**src/rtl/bus_region_pkg.sv**
```systemverilog
// rtl/bus_region_pkg.sv - shared types and default region map for bus_region_ctrl
//
// Purpose: region descriptor struct, FSM state enum and the default
// four-region table of the 8088 system map.
// Ports: none (package).

package bus_region_pkg;

  localparam int CFG_WAIT_W      = 3;
  localparam int DEFAULT_REGIONS = 4;

  typedef struct packed {
    logic [19:0]           base;
    logic [19:0]           mask;
    logic                  iom;
    logic [CFG_WAIT_W-1:0] waits;
  } region_cfg_t;

  typedef enum logic [2:0] {
    IDLE,
    ADDR,
    WAIT,
    DONE,
    ERR
  } state_e;

  function automatic region_cfg_t make_region(
    input logic [19:0]           base,
    input logic [19:0]           mask,
    input logic                  iom,
    input logic [CFG_WAIT_W-1:0] waits
  );
    region_cfg_t r;
    r.base  = base;
    r.mask  = mask;
    r.iom   = iom;
    r.waits = waits;
    return r;
  endfunction

  // Index 0 is the rightmost entry.
  //   0: memory, A19=0
  //   1: memory, A19=1
  //   2: IO, A[15:9]=7'h0E, 2 waits
  //   3: IO, A[15:4]=12'hFF0, 1 wait
  localparam region_cfg_t [DEFAULT_REGIONS-1:0] DEFAULT_CFG = {
    make_region(20'h0FF00, 20'h0FFF0, 1'b1, 3'd1),
    make_region(20'h01C00, 20'h0FE00, 1'b1, 3'd2),
    make_region(20'h80000, 20'h80000, 1'b0, 3'd0),
    make_region(20'h00000, 20'h80000, 1'b0, 3'd0)
  };

endpackage

```
**src/rtl/bus_region_ctrl_if.sv**
```systemverilog
// rtl/bus_region_ctrl_if.sv - processor-side bus bundle for bus_region_ctrl
//
// Purpose: groups the 8088 address/strobe inputs and the decode/ready outputs.
// Ports (signals):
//   ALE, IOM, RD, WR, AD[7:0], A[ADDR_W-9:0]   processor -> controller
//   Address, CS, READY, BUS_ERR, ERR_ADDR      controller -> processor/system
// Modports: master (processor side), slave (controller side).

interface bus_region_ctrl_if #(
  parameter int ADDR_W      = 20,
  parameter int NUM_REGIONS = 4
);

  logic                   ALE;
  logic                   IOM;
  logic                   RD;
  logic                   WR;
  logic [7:0]             AD;
  logic [ADDR_W-9:0]      A;
  logic [ADDR_W-1:0]      Address;
  logic [NUM_REGIONS-1:0] CS;
  logic                   READY;
  logic                   BUS_ERR;
  logic [ADDR_W-1:0]      ERR_ADDR;

  modport master (
    output ALE, IOM, RD, WR, AD, A,
    input  Address, CS, READY, BUS_ERR, ERR_ADDR
  );

  modport slave (
    input  ALE, IOM, RD, WR, AD, A,
    output Address, CS, READY, BUS_ERR, ERR_ADDR
  );

endinterface

```
**src/rtl/ws_counter.sv**
```systemverilog
// rtl/ws_counter.sv - loadable wait-state down-counter
//
// Purpose: holds the remaining wait clocks of the current access.
// Ports:
//   CLK       in  clock
//   clr       in  synchronous clear to 0 (highest priority)
//   load      in  load load_val
//   load_val  in  W-bit value to load
//   dec       in  decrement by one (saturates at 0)
//   zero      out count is 0

module ws_counter #(
  parameter int W = 3
) (
  input  logic         CLK,
  input  logic         clr,
  input  logic         load,
  input  logic [W-1:0] load_val,
  input  logic         dec,
  output logic         zero
);

  logic [W-1:0] count;

  always_ff @(posedge CLK) begin
    if (clr) begin
      count <= '0;
    end else if (load) begin
      count <= load_val;
    end else if (dec && (count != '0)) begin
      count <= count - W'(1);
    end
  end

  assign zero = (count == '0);

endmodule

```
**src/rtl/bus_region_ctrl.sv**
```systemverilog
// rtl/bus_region_ctrl.sv - 8088 address latch, region decoder and wait-state FSM
//
// Purpose: latches {A,AD} on ALE, decodes it into one-hot chip selects over
// NUM_REGIONS configurable regions, inserts per-region wait states on READY
// and flags unmapped or double-strobe accesses on BUS_ERR/ERR_ADDR.
// Ports:
//   CLK    in  clock, rising edge
//   RESET  in  synchronous reset, active-high
//   bus    slave side of bus_region_ctrl_if (ALE, IOM, RD, WR, AD, A in;
//          Address, CS, READY, BUS_ERR, ERR_ADDR out)

module bus_region_ctrl
  import bus_region_pkg::*;
#(
  parameter int                             NUM_REGIONS = DEFAULT_REGIONS,
  parameter int                             ADDR_W      = 20,
  parameter int                             WAIT_W      = CFG_WAIT_W,
  parameter region_cfg_t [NUM_REGIONS-1:0]  CFG         = DEFAULT_CFG
) (
  input  logic              CLK,
  input  logic              RESET,
  bus_region_ctrl_if.slave  bus
);

  state_e                 state;
  state_e                 next_state;
  logic [ADDR_W-1:0]      ale_addr;
  logic [NUM_REGIONS-1:0] ale_hit;
  logic [ADDR_W-1:0]      addr_q;
  logic [ADDR_W-1:0]      err_addr_q;
  logic [NUM_REGIONS-1:0] cs_q;
  logic [WAIT_W-1:0]      hit_waits;
  logic                   rd_act;
  logic                   wr_act;
  logic                   cnt_clr;
  logic                   cnt_load;
  logic                   cnt_dec;
  logic                   cnt_zero;
  logic                   ready;
  logic                   bus_err;

  assign ale_addr = {bus.A, bus.AD};
  assign rd_act   = ~bus.RD;
  assign wr_act   = ~bus.WR;

  // Decode the incoming address/IOM in the ALE clock and register the result
  // together with the address, so CS is valid in the same clock as Address.
  // The registered decode is the only place the sampled IOM is kept.
  // Scanning from the top down lets the lowest matching index win.
  always_comb begin
    ale_hit = '0;
    for (int i = NUM_REGIONS - 1; i >= 0; i--) begin
      if (((ale_addr & ADDR_W'(CFG[i].mask)) ==
           (ADDR_W'(CFG[i].base) & ADDR_W'(CFG[i].mask))) &&
          (bus.IOM == CFG[i].iom)) begin
        ale_hit    = '0;
        ale_hit[i] = 1'b1;
      end
    end
  end

  always_comb begin
    hit_waits = '0;
    for (int i = 0; i < NUM_REGIONS; i++) begin
      if (cs_q[i]) begin
        hit_waits = WAIT_W'(CFG[i].waits);
      end
    end
  end

  // Address latch, chip-select and error-address registers.
  always_ff @(posedge CLK) begin
    if (RESET) begin
      addr_q     <= '0;
      cs_q       <= '0;
      err_addr_q <= '0;
    end else if (bus.ALE) begin
      addr_q <= ale_addr;
      cs_q   <= ale_hit;
    end else begin
      if ((next_state == ERR) || (next_state == IDLE)) begin
        cs_q <= '0;
      end
      if ((state == ADDR) && (next_state == ERR)) begin
        err_addr_q <= addr_q;
      end
    end
  end

  // FSM: state register.
  always_ff @(posedge CLK) begin
    if (RESET) begin
      state <= IDLE;
    end else begin
      state <= next_state;
    end
  end

  // FSM: next state. ALE outranks everything and restarts the address phase.
  always_comb begin
    next_state = state;
    if (bus.ALE) begin
      next_state = ADDR;
    end else begin
      case (state)
        IDLE: next_state = IDLE;
        ADDR: begin
          if (rd_act && wr_act) begin
            next_state = ERR;
          end else if (rd_act || wr_act) begin
            if (cs_q == '0) begin
              next_state = ERR;
            end else if (hit_waits == '0) begin
              next_state = DONE;
            end else begin
              next_state = WAIT;
            end
          end
        end
        WAIT: if (cnt_zero) next_state = DONE;
        DONE: if (!rd_act && !wr_act) next_state = IDLE;
        ERR:  next_state = DONE;
        default: next_state = IDLE;
      endcase
    end
  end

  // FSM: outputs and counter control. The counter is loaded with the full
  // wait count; READY is low while it is non-zero, so the clock in which it
  // reaches 0 already shows READY=1 and the FSM moves on to DONE.
  always_comb begin
    ready    = 1'b1;
    bus_err  = 1'b0;
    cnt_clr  = RESET || bus.ALE;
    cnt_load = (state == ADDR) && (next_state == WAIT);
    cnt_dec  = (state == WAIT) && !cnt_zero;
    if ((state == WAIT) && !cnt_zero) begin
      ready = 1'b0;
    end
    if (state == ERR) begin
      bus_err = 1'b1;
    end
    // An abort releases the processor in the same clock it raises ALE.
    if (bus.ALE) begin
      ready = 1'b1;
    end
  end

  ws_counter #(
    .W (WAIT_W)
  ) u_ws_counter (
    .CLK      (CLK),
    .clr      (cnt_clr),
    .load     (cnt_load),
    .load_val (hit_waits),
    .dec      (cnt_dec),
    .zero     (cnt_zero)
  );

  assign bus.Address  = addr_q;
  assign bus.CS       = cs_q;
  assign bus.READY    = ready;
  assign bus.BUS_ERR  = bus_err;
  assign bus.ERR_ADDR = err_addr_q;

endmodule
```
**src/flat_wrapper.sv**
```systemverilog
// flat-port wrapper written by rule: the top's interface ports become plain ports
module bus_region_ctrl_flat import bus_region_pkg::*;
#(
  parameter int                             NUM_REGIONS = DEFAULT_REGIONS,
  parameter int                             ADDR_W      = 20,
  parameter int                             WAIT_W      = CFG_WAIT_W,
  parameter region_cfg_t [NUM_REGIONS-1:0]  CFG         = DEFAULT_CFG
)
  (CLK, RESET, bus_ALE, bus_IOM, bus_RD, bus_WR, bus_AD, bus_A, bus_Address, bus_CS, bus_READY, bus_BUS_ERR, bus_ERR_ADDR);
  bus_region_ctrl_if #(.ADDR_W(ADDR_W), .NUM_REGIONS(NUM_REGIONS)) bus_i ();
  input  logic CLK;
  input  logic RESET;
  input wire logic [$bits(bus_i.ALE)-1:0] bus_ALE;
  input wire logic [$bits(bus_i.IOM)-1:0] bus_IOM;
  input wire logic [$bits(bus_i.RD)-1:0] bus_RD;
  input wire logic [$bits(bus_i.WR)-1:0] bus_WR;
  input wire logic [$bits(bus_i.AD)-1:0] bus_AD;
  input wire logic [$bits(bus_i.A)-1:0] bus_A;
  output wire logic [$bits(bus_i.Address)-1:0] bus_Address;
  output wire logic [$bits(bus_i.CS)-1:0] bus_CS;
  output wire logic [$bits(bus_i.READY)-1:0] bus_READY;
  output wire logic [$bits(bus_i.BUS_ERR)-1:0] bus_BUS_ERR;
  output wire logic [$bits(bus_i.ERR_ADDR)-1:0] bus_ERR_ADDR;
  assign bus_i.ALE = bus_ALE;
  assign bus_i.IOM = bus_IOM;
  assign bus_i.RD = bus_RD;
  assign bus_i.WR = bus_WR;
  assign bus_i.AD = bus_AD;
  assign bus_i.A = bus_A;
  assign bus_Address = bus_i.Address;
  assign bus_CS = bus_i.CS;
  assign bus_READY = bus_i.READY;
  assign bus_BUS_ERR = bus_i.BUS_ERR;
  assign bus_ERR_ADDR = bus_i.ERR_ADDR;
  bus_region_ctrl #(.NUM_REGIONS(NUM_REGIONS), .ADDR_W(ADDR_W), .WAIT_W(WAIT_W), .CFG(CFG)) u_core (.CLK(CLK), .RESET(RESET), .bus(bus_i));
endmodule
```
**config.mk**
```make
export PLATFORM = asap7
export DESIGN_NAME = bus_region_ctrl_flat
export DESIGN_NICKNAME = d
export VERILOG_FILES = /design/src/rtl/bus_region_pkg.sv /design/src/rtl/bus_region_ctrl_if.sv /design/src/rtl/ws_counter.sv /design/src/rtl/bus_region_ctrl.sv /design/src/flat_wrapper.sv
export SDC_FILE = /design/constraint.sdc
export NUM_CORES = 1
export LEC_CHECK = 0
export ABC_AREA = 1
export BUFFER_PORTS_ARGS = -buffer_cell BUFx2_ASAP7_75t_R
export CORE_UTILIZATION = 45
export CORNER = TC
export DETAILED_ROUTE_END_ITERATION = 12
export HOLD_SLACK_MARGIN = 3.0
export PLACE_DENSITY = 0.82
export SYNTH_ARGS = -nofsm -noshare
export SYNTH_HDL_FRONTEND = slang
export SYNTH_SLANG_ARGS = --single-unit
```
**constraint.sdc**
```tcl
# times in ps, capacitances in fF
create_clock -name CLK -period 430 [get_ports CLK]
set_input_delay 0 -clock CLK [delete_from_list [all_inputs] [get_ports CLK]]
set_output_delay 0 -clock CLK [all_outputs]
set_load 5 [all_outputs]
```
After elaboration in Yosys (flattened, before gate mapping)
Index checks and enable logic that the tools add are counted.
Operators by class
  add/sub/neg operators: 1
  equal/unequal tests: 8
  mux-type cells: 21
  bitwise gates (word level): 4
  reductions and logical operators: 23
Operator list (count)
  3-bit 2-to-1 mux: 8
  4-bit 2-to-1 mux: 6
  20-bit zero test: 1
  12-bit == test (second input constant): 1
  3-bit case mux with 4 select lines: 1
  1-bit logical AND: 10
  3-bit by 2-bit == test with 1-bit output (second input constant): 3
  3-bit zero test: 3
  7-bit by 4-bit == test with 1-bit output (second input constant): 1
  3-bit == test (second input constant): 2
  4-bit zero test: 1
  1-bit 2-to-1 mux: 4
  2-bit 2-to-1 mux: 2
  1-bit NOT: 4
  2-bit nonzero test: 2
  3-bit by 1-bit == test with 1-bit output (second input constant): 1
  1-bit logical OR: 3
  3-bit nonzero test: 1
  3-bit by 1-bit subtractor with 3-bit output (second input constant): 1
  2-bit AND reduction: 1
  1-bit zero test: 1
Word-level totals
  register bits after elaboration: 50
  bits of input ports: 26
  output and inout bits: 46

Depth between registers and ports, before layout
Gate-level depths: netlist (run 1).
  depth in word-level cells: 13
  mapped depth: 9
  gate-level depth less buffers: 9

By module
A second synthesis (run 1) with hierarchy kept.
Unflattened totals
  cell total of the unflattened synthesis: 311
  area total of the unflattened synthesis: 37.660 µm²
Modules (own cells, without submodules)
  bus_region_ctrl: instances 1, cells an instance 284, area each 34.598 µm², seq. area each 13.705 µm²
  ws_counter: instances 1, cells an instance 27, area each 3.062 µm², seq. area each 0.875 µm²

Worst setup path after synthesis (run 1)
Ideal clock, no wire load.
  kind: flip-flop to flip-flop
  from: register u_core.state[1]
  to: register u_core.cs_q[3] (netlist: u_core.bus.CS[3])
  library setup time: 21.4 ps
  arrival time: 232.0 ps
  data required time: 408.6 ps
  setup slack: 176.6 ps
  stages on the path, launching flop included: 9
  cell sequence: DFFHQNx1 -> NAND2x2 -> NOR2x2 -> INVx1 -> NAND3x2 -> NOR2x2 -> AOI21x1 -> NAND2x1 -> AOI21x1
Between the ends
  cells in the longest elaborated chain, start to end: 7
  elaborated cells on any way between the ends: 14
  those cells by class: eq/ne (5); mux (6); reduce/logical (3)
RTL lines
  start: declaration: line bus_region_ctrl.sv:25  | state_e state;
  start signal: assignment: line bus_region_ctrl.sv:95  | state <= next_state;
  3-bit 2-to-1 mux: line bus_region_ctrl.sv:110  | end else if (rd_act || wr_act) begin
  3-bit 2-to-1 mux: line bus_region_ctrl.sv:108  | if (rd_act && wr_act) begin
  3-bit case mux with 4 select lines *: line bus_region_ctrl.sv:105  | case (state)
  3-bit 2-to-1 mux *: line bus_region_ctrl.sv:102  | if (bus.ALE) begin
  3-bit == test or 3-bit zero test (tied branches): line bus_region_ctrl.sv:81  | if ((next_state == ERR) || (next_state == IDLE)) begin
  1-bit logical OR *: line bus_region_ctrl.sv:81
  2-bit nonzero test (no line) *
  end signal: assignment: line bus_region_ctrl.sv:79  | cs_q <= ale_hit;
  end: declaration: line bus_region_ctrl.sv:31  | logic [NUM_REGIONS-1:0] cs_q;
Mark *: on every way between the ends. The rest lies on a longest branch, timed or not.
A chain may end at the register's enable or synchronous reset.

Worst setup path in the final report (run 1)
  from: register u_core.state[1]
  to: register u_core.err_addr_q[9] (netlist: u_core.bus.ERR_ADDR[9])
Between the ends
  cells in the longest elaborated chain, start to end: 7
  elaborated cells on any way between the ends: 13
  those cells by class: eq/ne (5); mux (6); reduce/logical (2)
RTL lines
  3-bit 2-to-1 mux: line bus_region_ctrl.sv:110
  3-bit 2-to-1 mux: line bus_region_ctrl.sv:108
  3-bit case mux with 4 select lines: line bus_region_ctrl.sv:105
  3-bit 2-to-1 mux: line bus_region_ctrl.sv:102
  3-bit == test: line bus_region_ctrl.sv:84  | if ((state == ADDR) && (next_state == ERR)) begin
  1-bit logical AND *: line bus_region_ctrl.sv:84
  2-bit AND reduction (no line) *
  end signal: assignment: line bus_region_ctrl.sv:85  | err_addr_q <= addr_q;
  end: declaration: line bus_region_ctrl.sv:30  | logic [ADDR_W-1:0] err_addr_q;
Marks and branches as above.

==> summary.txt, run 1 <==
Power and ir drop
  – Lkg Pwr: 39.2 nW
  – Int Pwr: 204 uW
  – Sw Share: 0.338
  – Sequential power share: 0.510
  – Psw: 104 uW
  – Clock power share: 0.212
  – Total chip power: 308 uW
  – Max VDD drop: 1.88 mV
  – Power Dens Cells: 6590 nW/um^2
  – Logic gate share of total power: 0.278

Clocking
  – CTS resizes: 0
  – Clk slew on worst S/H paths: 45 ps
  – CTS tree: done
  – Post-CTS Setup Inserts: 0
  – Root buffer cell: BUFx2
  – Worst-skew pair later-pin latency: 58 ps
  – CTS buffer count: 5
  – H-tree depth: 2
  – TritonCTS Sinks: 50
  – Clock buffer depth: 2

Synth
  – Yosys warnings: 1
  – Synth unique cells: 29
  – Mapped cell area: ~34 sq um
  – Ys async rst share: 0
  – Register area share after synthesis: 0.424
  – Mean Syn Cell Area: 0.126 sq um
  – Top FF cell, synth: DFFHQNx1
  – Cell count after synthesis: 274
  – Top cells by area, synth: DFFHQNx1, AOI21x1, INVx1
  – Syn nets: 300
  – Top-area cell type share of the netlist area: 0.424
  – #FFs+latches synth: 50
  – Top cell type by total area after synthesis: DFFHQNx1

Worst setup path
  – Critical Path RT: 471 ps
  – CP Capture Type: register
  – Crit Path Max Fanout: 19
  – Crit Path Class: reg2reg
  – Startpoint Class: register
  – Crit path DAT: around 350 ps

Timing
  – Worst slew pin tran: 227 ps
  – Period utilisation layout: 0.725
  – Rel. slew slack: 0.291
  – Total negative slack: 0 ps
  – Final hold viol count: 0
  – Slew Viols, Final: 0
  – Final Worst Setup Slack: roughly 120 ps
  – WHS: 4.87 ps
  – RSZ-0062 raised after global routing: no
  – Min Clock Period, post-route: 312 ps
  – Max Fclk: 3.21 GHz
  – Clock skew: 5.63 ps
  – Final setup viols: 0

Hold path
  – Hold crit path type: in2reg

Place
  – Hpwl dp: a little over 500 um
  – DP Area: slightly above 40 sq um
  – Pre-CTS WS: around 130 ps
  – IO buf count: 71
  – Placed cell count: 398
  – Placer Congestion: around 0.53

Cells and area
  – Share of layout cells above drive strength 1: 0.433
  – Area of the multi-input gates: 15.1 sq um
  – Diode count: 0
  – Util after Layout: 0.622
  – Layout fillers: 369
  – P&R area growth vs syn: 35.9%
  – Final-stage net count: 445
  – Commonest non-fill, non-tap cell in the layout: BUFx2
  – Commonest cells after routing, fill and taps aside: BUFx2, INVx1, DFFHQNx1, AOI21x1, AO21x1
  – Final Cell Area: 46.8 sq um
  – Post-Layout Cell Count: between 400 and 500
  – Reg area: 14.6 sq um

Route
  – M4 routed WL: about 67 um
  – M2 Routed Length: 261 um
  – Routed Antenna Nets: 0
  – DR iter-0 viols: 38
  – Total Wirelength: 765 um
  – # DRC: 0
  – Drt pass-1 iters: 4
  – Wire length on M3: about 390 um
  – Vias/cell: 5.87
  – Max layer used: M5
  – DR WL/cell: 1.58 um
  – Vias: 2839

Floorplanning
  – Core area: 75.1 sq um
  – Initial core utilization: 0.458
  – Ports: 72
  – Die H: around 11 um
  – Full die area: 115 sq um
  – Die X-Extent: roughly 11 um
  – Site row count: 32

Global routing
  – Vias in the first global route: 2863
  – First-pass GRT wire length: roughly 1.2 mm
  – Total GRT Usage: 0.0843
  – Remaining Overflow, GRT: 0
  – Pin count of the biggest net entering global routing: 28

Job
  – Max Cap Violations: 0

Run status
  – Status: finished clean
critical path, cell delays in order, from the launching register on:
cell      delay, ps
DFFHQNx1         86
NAND3x1          46
INVx1            20
AO21x1           94
AOI22x1          39
registers in the layout, summed over array words and instances (netlist names):
signal / count
u_core.bus.Address: 20
u_core.bus.ERR_ADDR: 20
u_core.bus.CS: 4
u_core.state: 3
u_core.u_ws_counter.count: 3
cells by family after synthesis:
kind of cell,share of synthesized area
AOI/OAI and AO/OA,0.280
xor gates and xnor gates,0.00466
buffers and inverters,0.136
DFF,0.424
and+or+nand+nor,0.156
final cells by class:
| type | count | share of cell area |
|---|---|---|
| timing repair buffer | 150 | 0.234 |
| sequential | 50 | 0.312 |
| tap | 64 | 0.0399 |
| clock inverter | 1 | 0.00249 |
| multi-input combinational | 134 | 0.324 |
| clock buffer | 7 | 0.0118 |
| inverter | 78 | 0.0758 |
power groups by stage:
stage                     clock network, mW  logic, mW  registers (mW)
final                                0.0654     0.0858           0.157
after global routing                 0.0697     0.0891           0.158
after CTS                            0.0657     0.0849           0.157
after detailed placement                  0     0.0729           0.163
after global placement                    0     0.0723           0.163
after floorplan                           0     0.0557           0.162
repair_timing:
item | 4_1_cts | 5_1_grt
setup endpoints to repair | 0 | 0
hold buffers | 77 | 1
hold endpoints to repair | 26 | 1
synthesized netlist by cell type, drive strengths merged, types with 2 or more instances:
cell and number:
AND2 2, AND3 2, AO21 25, AOI21 30, AOI22 19, BUF 12
DFFHQN 50, INV 78, NAND2 18, NAND3 5, NOR2 13, OA21 4
OAI21 4, OR3 5, OR4 2
metal layers:
metal / vias to the layer above / track usage
M7: - / 0
M6: 0 / 0
M5: 0 / 0.0317
M4: 57 / 0.0294
M3: 172 / 0.182
M2: 1466 / 0.166
M1: 1144 / -
path summary, 6_finish.rpt:
kind,start,to,slack [ps],cells past startpoint
min reg2reg,u_core.bus.ERR_ADDR[10],u_core.bus.ERR_ADDR[10],54,1
max reg2reg,u_core.state[1],u_core.bus.ERR_ADDR[9],118,4
min,bus_A[4],u_core.bus.CS[2],5,5
max,u_core.state[1],u_core.bus.ERR_ADDR[9],118,4
No activity file was read; power rests on OpenSTA's default activity.
==> inputs of run 2 (changes only) <==
Clock period 430 ps to 290 ps, I/O delays scaled along.
==> run 2 against run 1 <==
  * Wire length decreased by 1.0%
  * Critical path depth increased by 5
  * Sequential power grew 48%
  * Cell area grew 2.7%
  * Combinational power is 53% higher
  * Total power is 52% higher
  * Critical path type unchanged
==> summary.txt, run 2 (synthesis gave the netlist of run 1 again) <==
Run status
  – Status: finished clean

Timing
  – RSZ-0062 raised after global routing: no
  – Final hold viol count: 0
  – Rel. slew slack: 0.505
  – Clock skew: 7.27 ps
  – Total negative slack: 0 ps
  – Slew Viols, Final: 0
  – Final setup viols: 0
  – Min Clock Period, post-route: 280 ps
  – Worst slew pin tran: 158 ps
  – Max Fclk: 3.57 GHz
  – Period utilisation layout: 0.967
  – WHS: 5.09 ps

Clocking
  – H-tree depth: 2
  – Worst-skew pair later-pin latency: ~59 ps
  – TritonCTS Sinks: 50
  – Clock buffer depth: 2
  – Root buffer cell: BUFx2
  – CTS tree: done
  – Clk slew on worst S/H paths: ~48 ps
  – CTS buffer count: 5

Route
  – Routed Antenna Nets: 0
  – Vias: 2869
  – Total Wirelength: 757 um
  – DR iter-0 viols: 27
  – DR WL/cell: 1.52 um
  – Vias/cell: 5.77
  – # DRC: 0
  – Drt pass-1 iters: 3

Place
  – Placer Congestion: between 0.5 and 0.6
  – Hpwl dp: 498 um
  – Placed cell count: 400
  – IO buf count: 71
  – DP Area: approximately 40 sq um

Power and ir drop
  – Sequential power share: 0.497
  – Clock power share: 0.223
  – Lkg Pwr: 40.9 nW
  – Logic gate share of total power: 0.280
  – Max VDD drop: 3.31 mV
  – Sw Share: 0.330
  – Power Dens Cells: about 9800 nW/um^2
  – Psw: approximately 150 uW
  – Int Pwr: 314 uW

Worst setup path
  – Crit Path Max Fanout: 5
  – Critical Path RT: ~340 ps
  – Reg2Reg Depth: 9
  – R2R Path End: u_core.bus.CS[0]
  – Startpoint Class: register
  – RR Startpoint: u_core.state[2]
  – CP Capture Type: register
  – R2R Setup Slk: around 9.6 ps
  – Crit path DAT: 330 ps
  – Crit Path Class: reg2reg

Job
  – Max Cap Violations: 0

Hold path
  – Worst Hold End: u_core.bus.Address[12]
  – Hold crit path type: in2reg
  – Beginning of the worst hold path: bus_A[4]
  – Hold path depth: 5

Global routing
  – Vias in the first global route: 2894
  – First-pass GRT wire length: 1.25 mm
  – Total GRT Usage: 0.0841
  – M2 usage: 0.165
  – Pin count of the biggest net entering global routing: 28
  – Top Usage Layer GRT: M3
  – GR Util M4: 0.0251
  – Remaining Overflow, GRT: 0
  – M3 Track Usage GR: 0.192

Floorplanning
  – Site row count: 32
  – Initial core utilization: 0.458
  – Core area: 75.1 sq um
  – Full die area: 115 sq um
  – Die X-Extent: 10.7 um
  – Die H: 10.7 um
  – Ports: 72

Cells and area
  – P&R area growth vs syn: 39.6%
  – Post-Layout Cell Count: 497
  – Final-stage net count: 458
  – Share of layout cells above drive strength 1: 0.453
  – Commonest non-fill, non-tap cell in the layout: BUFx2
  – Commonest cells after routing, fill and taps aside: BUFx2, INVx1, DFFHQNx1, AOI21x1, AO21x1
  – Layout fillers: just under 400
  – Diode count: 0
  – Reg area: 14.6 sq um
  – Area of the multi-input gates: approximately 15 sq um
  – Final Cell Area: approximately 48 sq um
[run 2: worst max-delay path, stage by stage (launching register included)]
cell	delay [ps]
DFFHQNx2	80
INVx2	16
NOR2x1	23
AOI21x1	27
NAND2x2	21
NOR2x2	18
AOI21x1	29
NAND2x1	16
AOI21x1	15
BUFx2	24
[run 2: power groups by stage]
stage                     Sequential, mW  Clock, mW  Combinational, mW
after detailed placement           0.242          0              0.110
after global routing               0.234      0.110              0.137
after floorplan                    0.241          0             0.0826
after CTS                          0.233      0.105              0.131
after global placement             0.242          0              0.109
final                              0.233      0.104              0.131
[run 2: timing repair]
item | 4_1_cts | 5_1_grt
setup endpoints to repair | 0 | 2
hold buffers | 89 | 0
endpoints found under the hold margin | 27 | 0
setup buffers | 0 | 0
resized for setup | 0 | 1
[run 2: stage by stage]
stage	power (mW)	worst slack, ps	util
after global routing	0.481	0.879	0.639
after global placement	0.351	35.8	0.543
after floorplan	0.323	36.6	-
after CTS	0.468	6.34	0.639
after detailed placement	0.352	33.1	0.543
final	0.469	9.56	0.639
[run 2: area by class of cell]
type	count	area share
multi-input cells	134	0.316
flip-flops and latches	50	0.304
repair buffers	163	0.252
inverters	78	0.0738
well taps	64	0.0389
clock buffers	7	0.0134
clock inverters	1	0.00213
[run 2: worst max-delay path by stage]
| stage | startpoint | endpoint | slack, ps | depth (start not counted) |
|---|---|---|---|---|
| 3_5_place_dp | u_core.state[2] | u_core.bus.CS[3] | 33 | 8 |
| 6_report | u_core.state[2] | u_core.bus.CS[0] | 10 | 9 |
| 5_1_grt | u_core.state[1] | u_core.bus.CS[1] | 0.9 | 9 |
| 4_1_cts | u_core.state[2] | u_core.bus.CS[0] | 6 | 9 |
| 3_3_place_gp | u_core.state[2] | u_core.bus.CS[2] | 36 | 8 |
| 2_1_floorplan | u_core.state[1] | u_core.bus.CS[3] | 37 | 8 |
[run 2: layer usage]
metal | vias to the layer above | wire length [um]
M6 | 0 | 0
M5 | 0 | 33
M3 | 152 | 389
M4 | 46 | 67
M1 | 1170 | -
M7 | - | 0
M2 | 1501 | 267
==> inputs of run 3 (changes only) <==
Settings changed: ABC_AREA 1 to 0, PLACE_DENSITY 0.82 to 0.83.
==> run 3 against run 2 <==
  * Final cell count down 6.8%
  * Combinational power down 9.9%
  * Clock power up 13%
  * Total power down 0.35%
  * First-iteration DRC count down 19%
  * Sequential power about the same
  * Via count down 5.9%
  * Count of clock-buffer cells in the layout unchanged
==> summary.txt, run 3 <==
Run status
  – Status: finished clean

Global routing
  – Total GRT Usage: 0.0843
  – Vias in the first global route: 2707
  – Pin count of the biggest net entering global routing: 26
  – First-pass GRT wire length: 1.19 mm
  – Remaining Overflow, GRT: 0

Synth
  – Top post-synthesis cells by count: INVx1, DFFHQNx1, AO21x1
  – Cell count after synthesis: 248
  – Top-area cell type share of the netlist area: 0.463
  – Mean Syn Cell Area: 0.127 sq um
  – Top FF cell, synth: DFFHQNx1
  – Ys async rst share: 0
  – Register area share after synthesis: 0.463
  – Syn nets: about 270
  – #FFs+latches synth: 50
  – Yosys warnings: 1
  – Top cells by area, synth: DFFHQNx1, INVx1, AOI22x1
  – Most common cell in the netlist: INVx1
  – Mapped cell area: 31.5 sq um
  – Synth unique cells: 30
  – Top cell type by total area after synthesis: DFFHQNx1

Timing
  – Final Worst Setup Slack: ~13 ps
  – Final hold viol count: 0
  – Rel. slew slack: 0.648
  – Clock skew: 5.10 ps
  – Final setup viols: 0
  – Period utilisation layout: 0.956
  – Max Fclk: 3.61 GHz
  – Total negative slack: 0 ps
  – WHS: 4.47 ps
  – Worst slew pin tran: 113 ps
  – Min Clock Period, post-route: 277 ps
  – Slew Viols, Final: 0
  – RSZ-0062 raised after global routing: no

Route
  – Total Wirelength: 725 um
  – Routed Antenna Nets: 0
  – M2 Routed Length: ~250 um
  – Drt pass-1 iters: 3
  – # DRC: 0
  – DR iter-0 viols: 22
  – Vias/cell: ~6
  – Wire length on M3: 384 um
  – M4 routed WL: approximately 60 um
  – Max layer used: M5
  – Vias: 2699
  – DR WL/cell: 1.57 um

Worst setup path
  – Reg2Reg Depth: 6
  – Crit Path Max Fanout: 4
  – R2R Setup Slk: 13 ps
  – Startpoint Class: register
  – R2R Path End: u_core.u_ws_counter.count[0]
  – CP Capture Type: register
  – RR Startpoint: u_core.bus.CS[0]
  – CP endpoint: u_core.u_ws_counter.count[0]
  – Crit path launch: u_core.bus.CS[0]
  – Crit path DAT: 318 ps
  – Crit Path Class: reg2reg
  – Critical Path RT: 331 ps

Floorplanning
  – Ports: 72
  – Site row count: 30
  – Initial core utilization: 0.468
  – Die H: 10.4 um
  – Full die area: 107 sq um
  – Die X-Extent: 10.4 um
  – Core area: 67.4 sq um

Cells and area
  – Util after Layout: 0.667
  – Final-stage net count: 429
  – Post-Layout Cell Count: 463
  – P&R area growth vs syn: 42.6%
  – Diode count: 0
  – Commonest non-fill, non-tap cell in the layout: BUFx2
  – Final Cell Area: 44.9 sq um
  – Share of layout cells above drive strength 1: 0.464
  – Commonest cells after routing, fill and taps aside: BUFx2, INVx1, DFFHQNx1, AO21x1, AOI21x1

Power and ir drop
  – Total chip power: 467 uW
  – Lkg Pwr: 38.9 nW
  – Power Dens Cells: ~10000 nW/um^2
  – Max VDD drop: between 3 and 4 mV

Clocking
  – Worst-skew pair later-pin latency: 56 ps
  – Clk slew on worst S/H paths: 43 ps
  – Clock buffer depth: 2
  – Root buffer cell: BUFx2
  – CTS tree: done
  – TritonCTS Sinks: 50
  – CTS resizes: 0
  – H-tree depth: 2
  – CTS buffer count: 5

Place
  – IO buf count: 71
  – Placed cell count: about 370
  – Hpwl dp: 486 um
  – Pre-CTS WS: approximately 14 ps
  – DP Area: between 30 and 40 sq um
  – Placer Congestion: between 0.5 and 0.6

Hold path
  – Hold path depth: 5
  – Hold crit path type: in2reg

Job
  – Max Cap Violations: 0
[run 3: cell families after synthesis]
logic type                count (synthesis)  synth area share
and+or+nand+nor                          36             0.111
DFF                                      50             0.463
buffers and inverters                    85             0.138
xor gates and xnor gates                  1           0.00509
AOI/OAI and AO/OA                        76             0.283
[run 3: worst min-delay path by stage]
stage,startpoint,to,slack (ps)
2_1_floorplan,bus_A[11],u_core.bus.CS[0],-4
4_1_cts,bus_IOM,u_core.bus.CS[1],4
3_5_place_dp,bus_A[11],u_core.bus.CS[0],17
5_1_grt,bus_IOM,u_core.bus.CS[1],4
3_3_place_gp,bus_A[11],u_core.bus.CS[0],17
6_report,bus_IOM,u_core.bus.CS[1],4
[run 3: cell type report]
class / instances / area, sq um
multi-input cells: 113 / 12.6
inverters: 71 / 3.15
clock buffers: 7 / 0.875
well taps: 60 / 1.75
fillers: 357 / 22.4
repair buffers: 162 / 12.0
flip-flops and latches: 50 / 14.6
[run 3: worst max-delay path: stages (launching register included)]
cell	delay [ps]
DFFHQNx1	73
NAND2x1	13
AO32x1	32
OA211x2	40
OR4x1	47
OA211x2	41
AOI211x1	15
[run 3: what timing repair did]
item | CTS | global route
hold buffers | 82 | 1
endpoints found under the setup margin | 0 | 1
setup buffers | 0 | 1
endpoints found under the hold margin | 28 | 1
[run 3: metal layers]
layer  global-route usage  vias up
M1                      -     1111
M2                  0.160     1376
M3                  0.192      166
M4                 0.0268       46
M5                 0.0271        0
M6                      0        0
M7                      0        -
[run 3: power breakdown]
group / leakage, nW / switching, mW / internal (mW) / total [mW]
logic: 26.5 / 0.0683 / 0.0494 / 0.118
clock network: 1.13 / 0.0626 / 0.0552 / 0.118
registers: 11.2 / 0.0101 / 0.221 / 0.231
total: 38.9 / 0.141 / 0.326 / 0.467
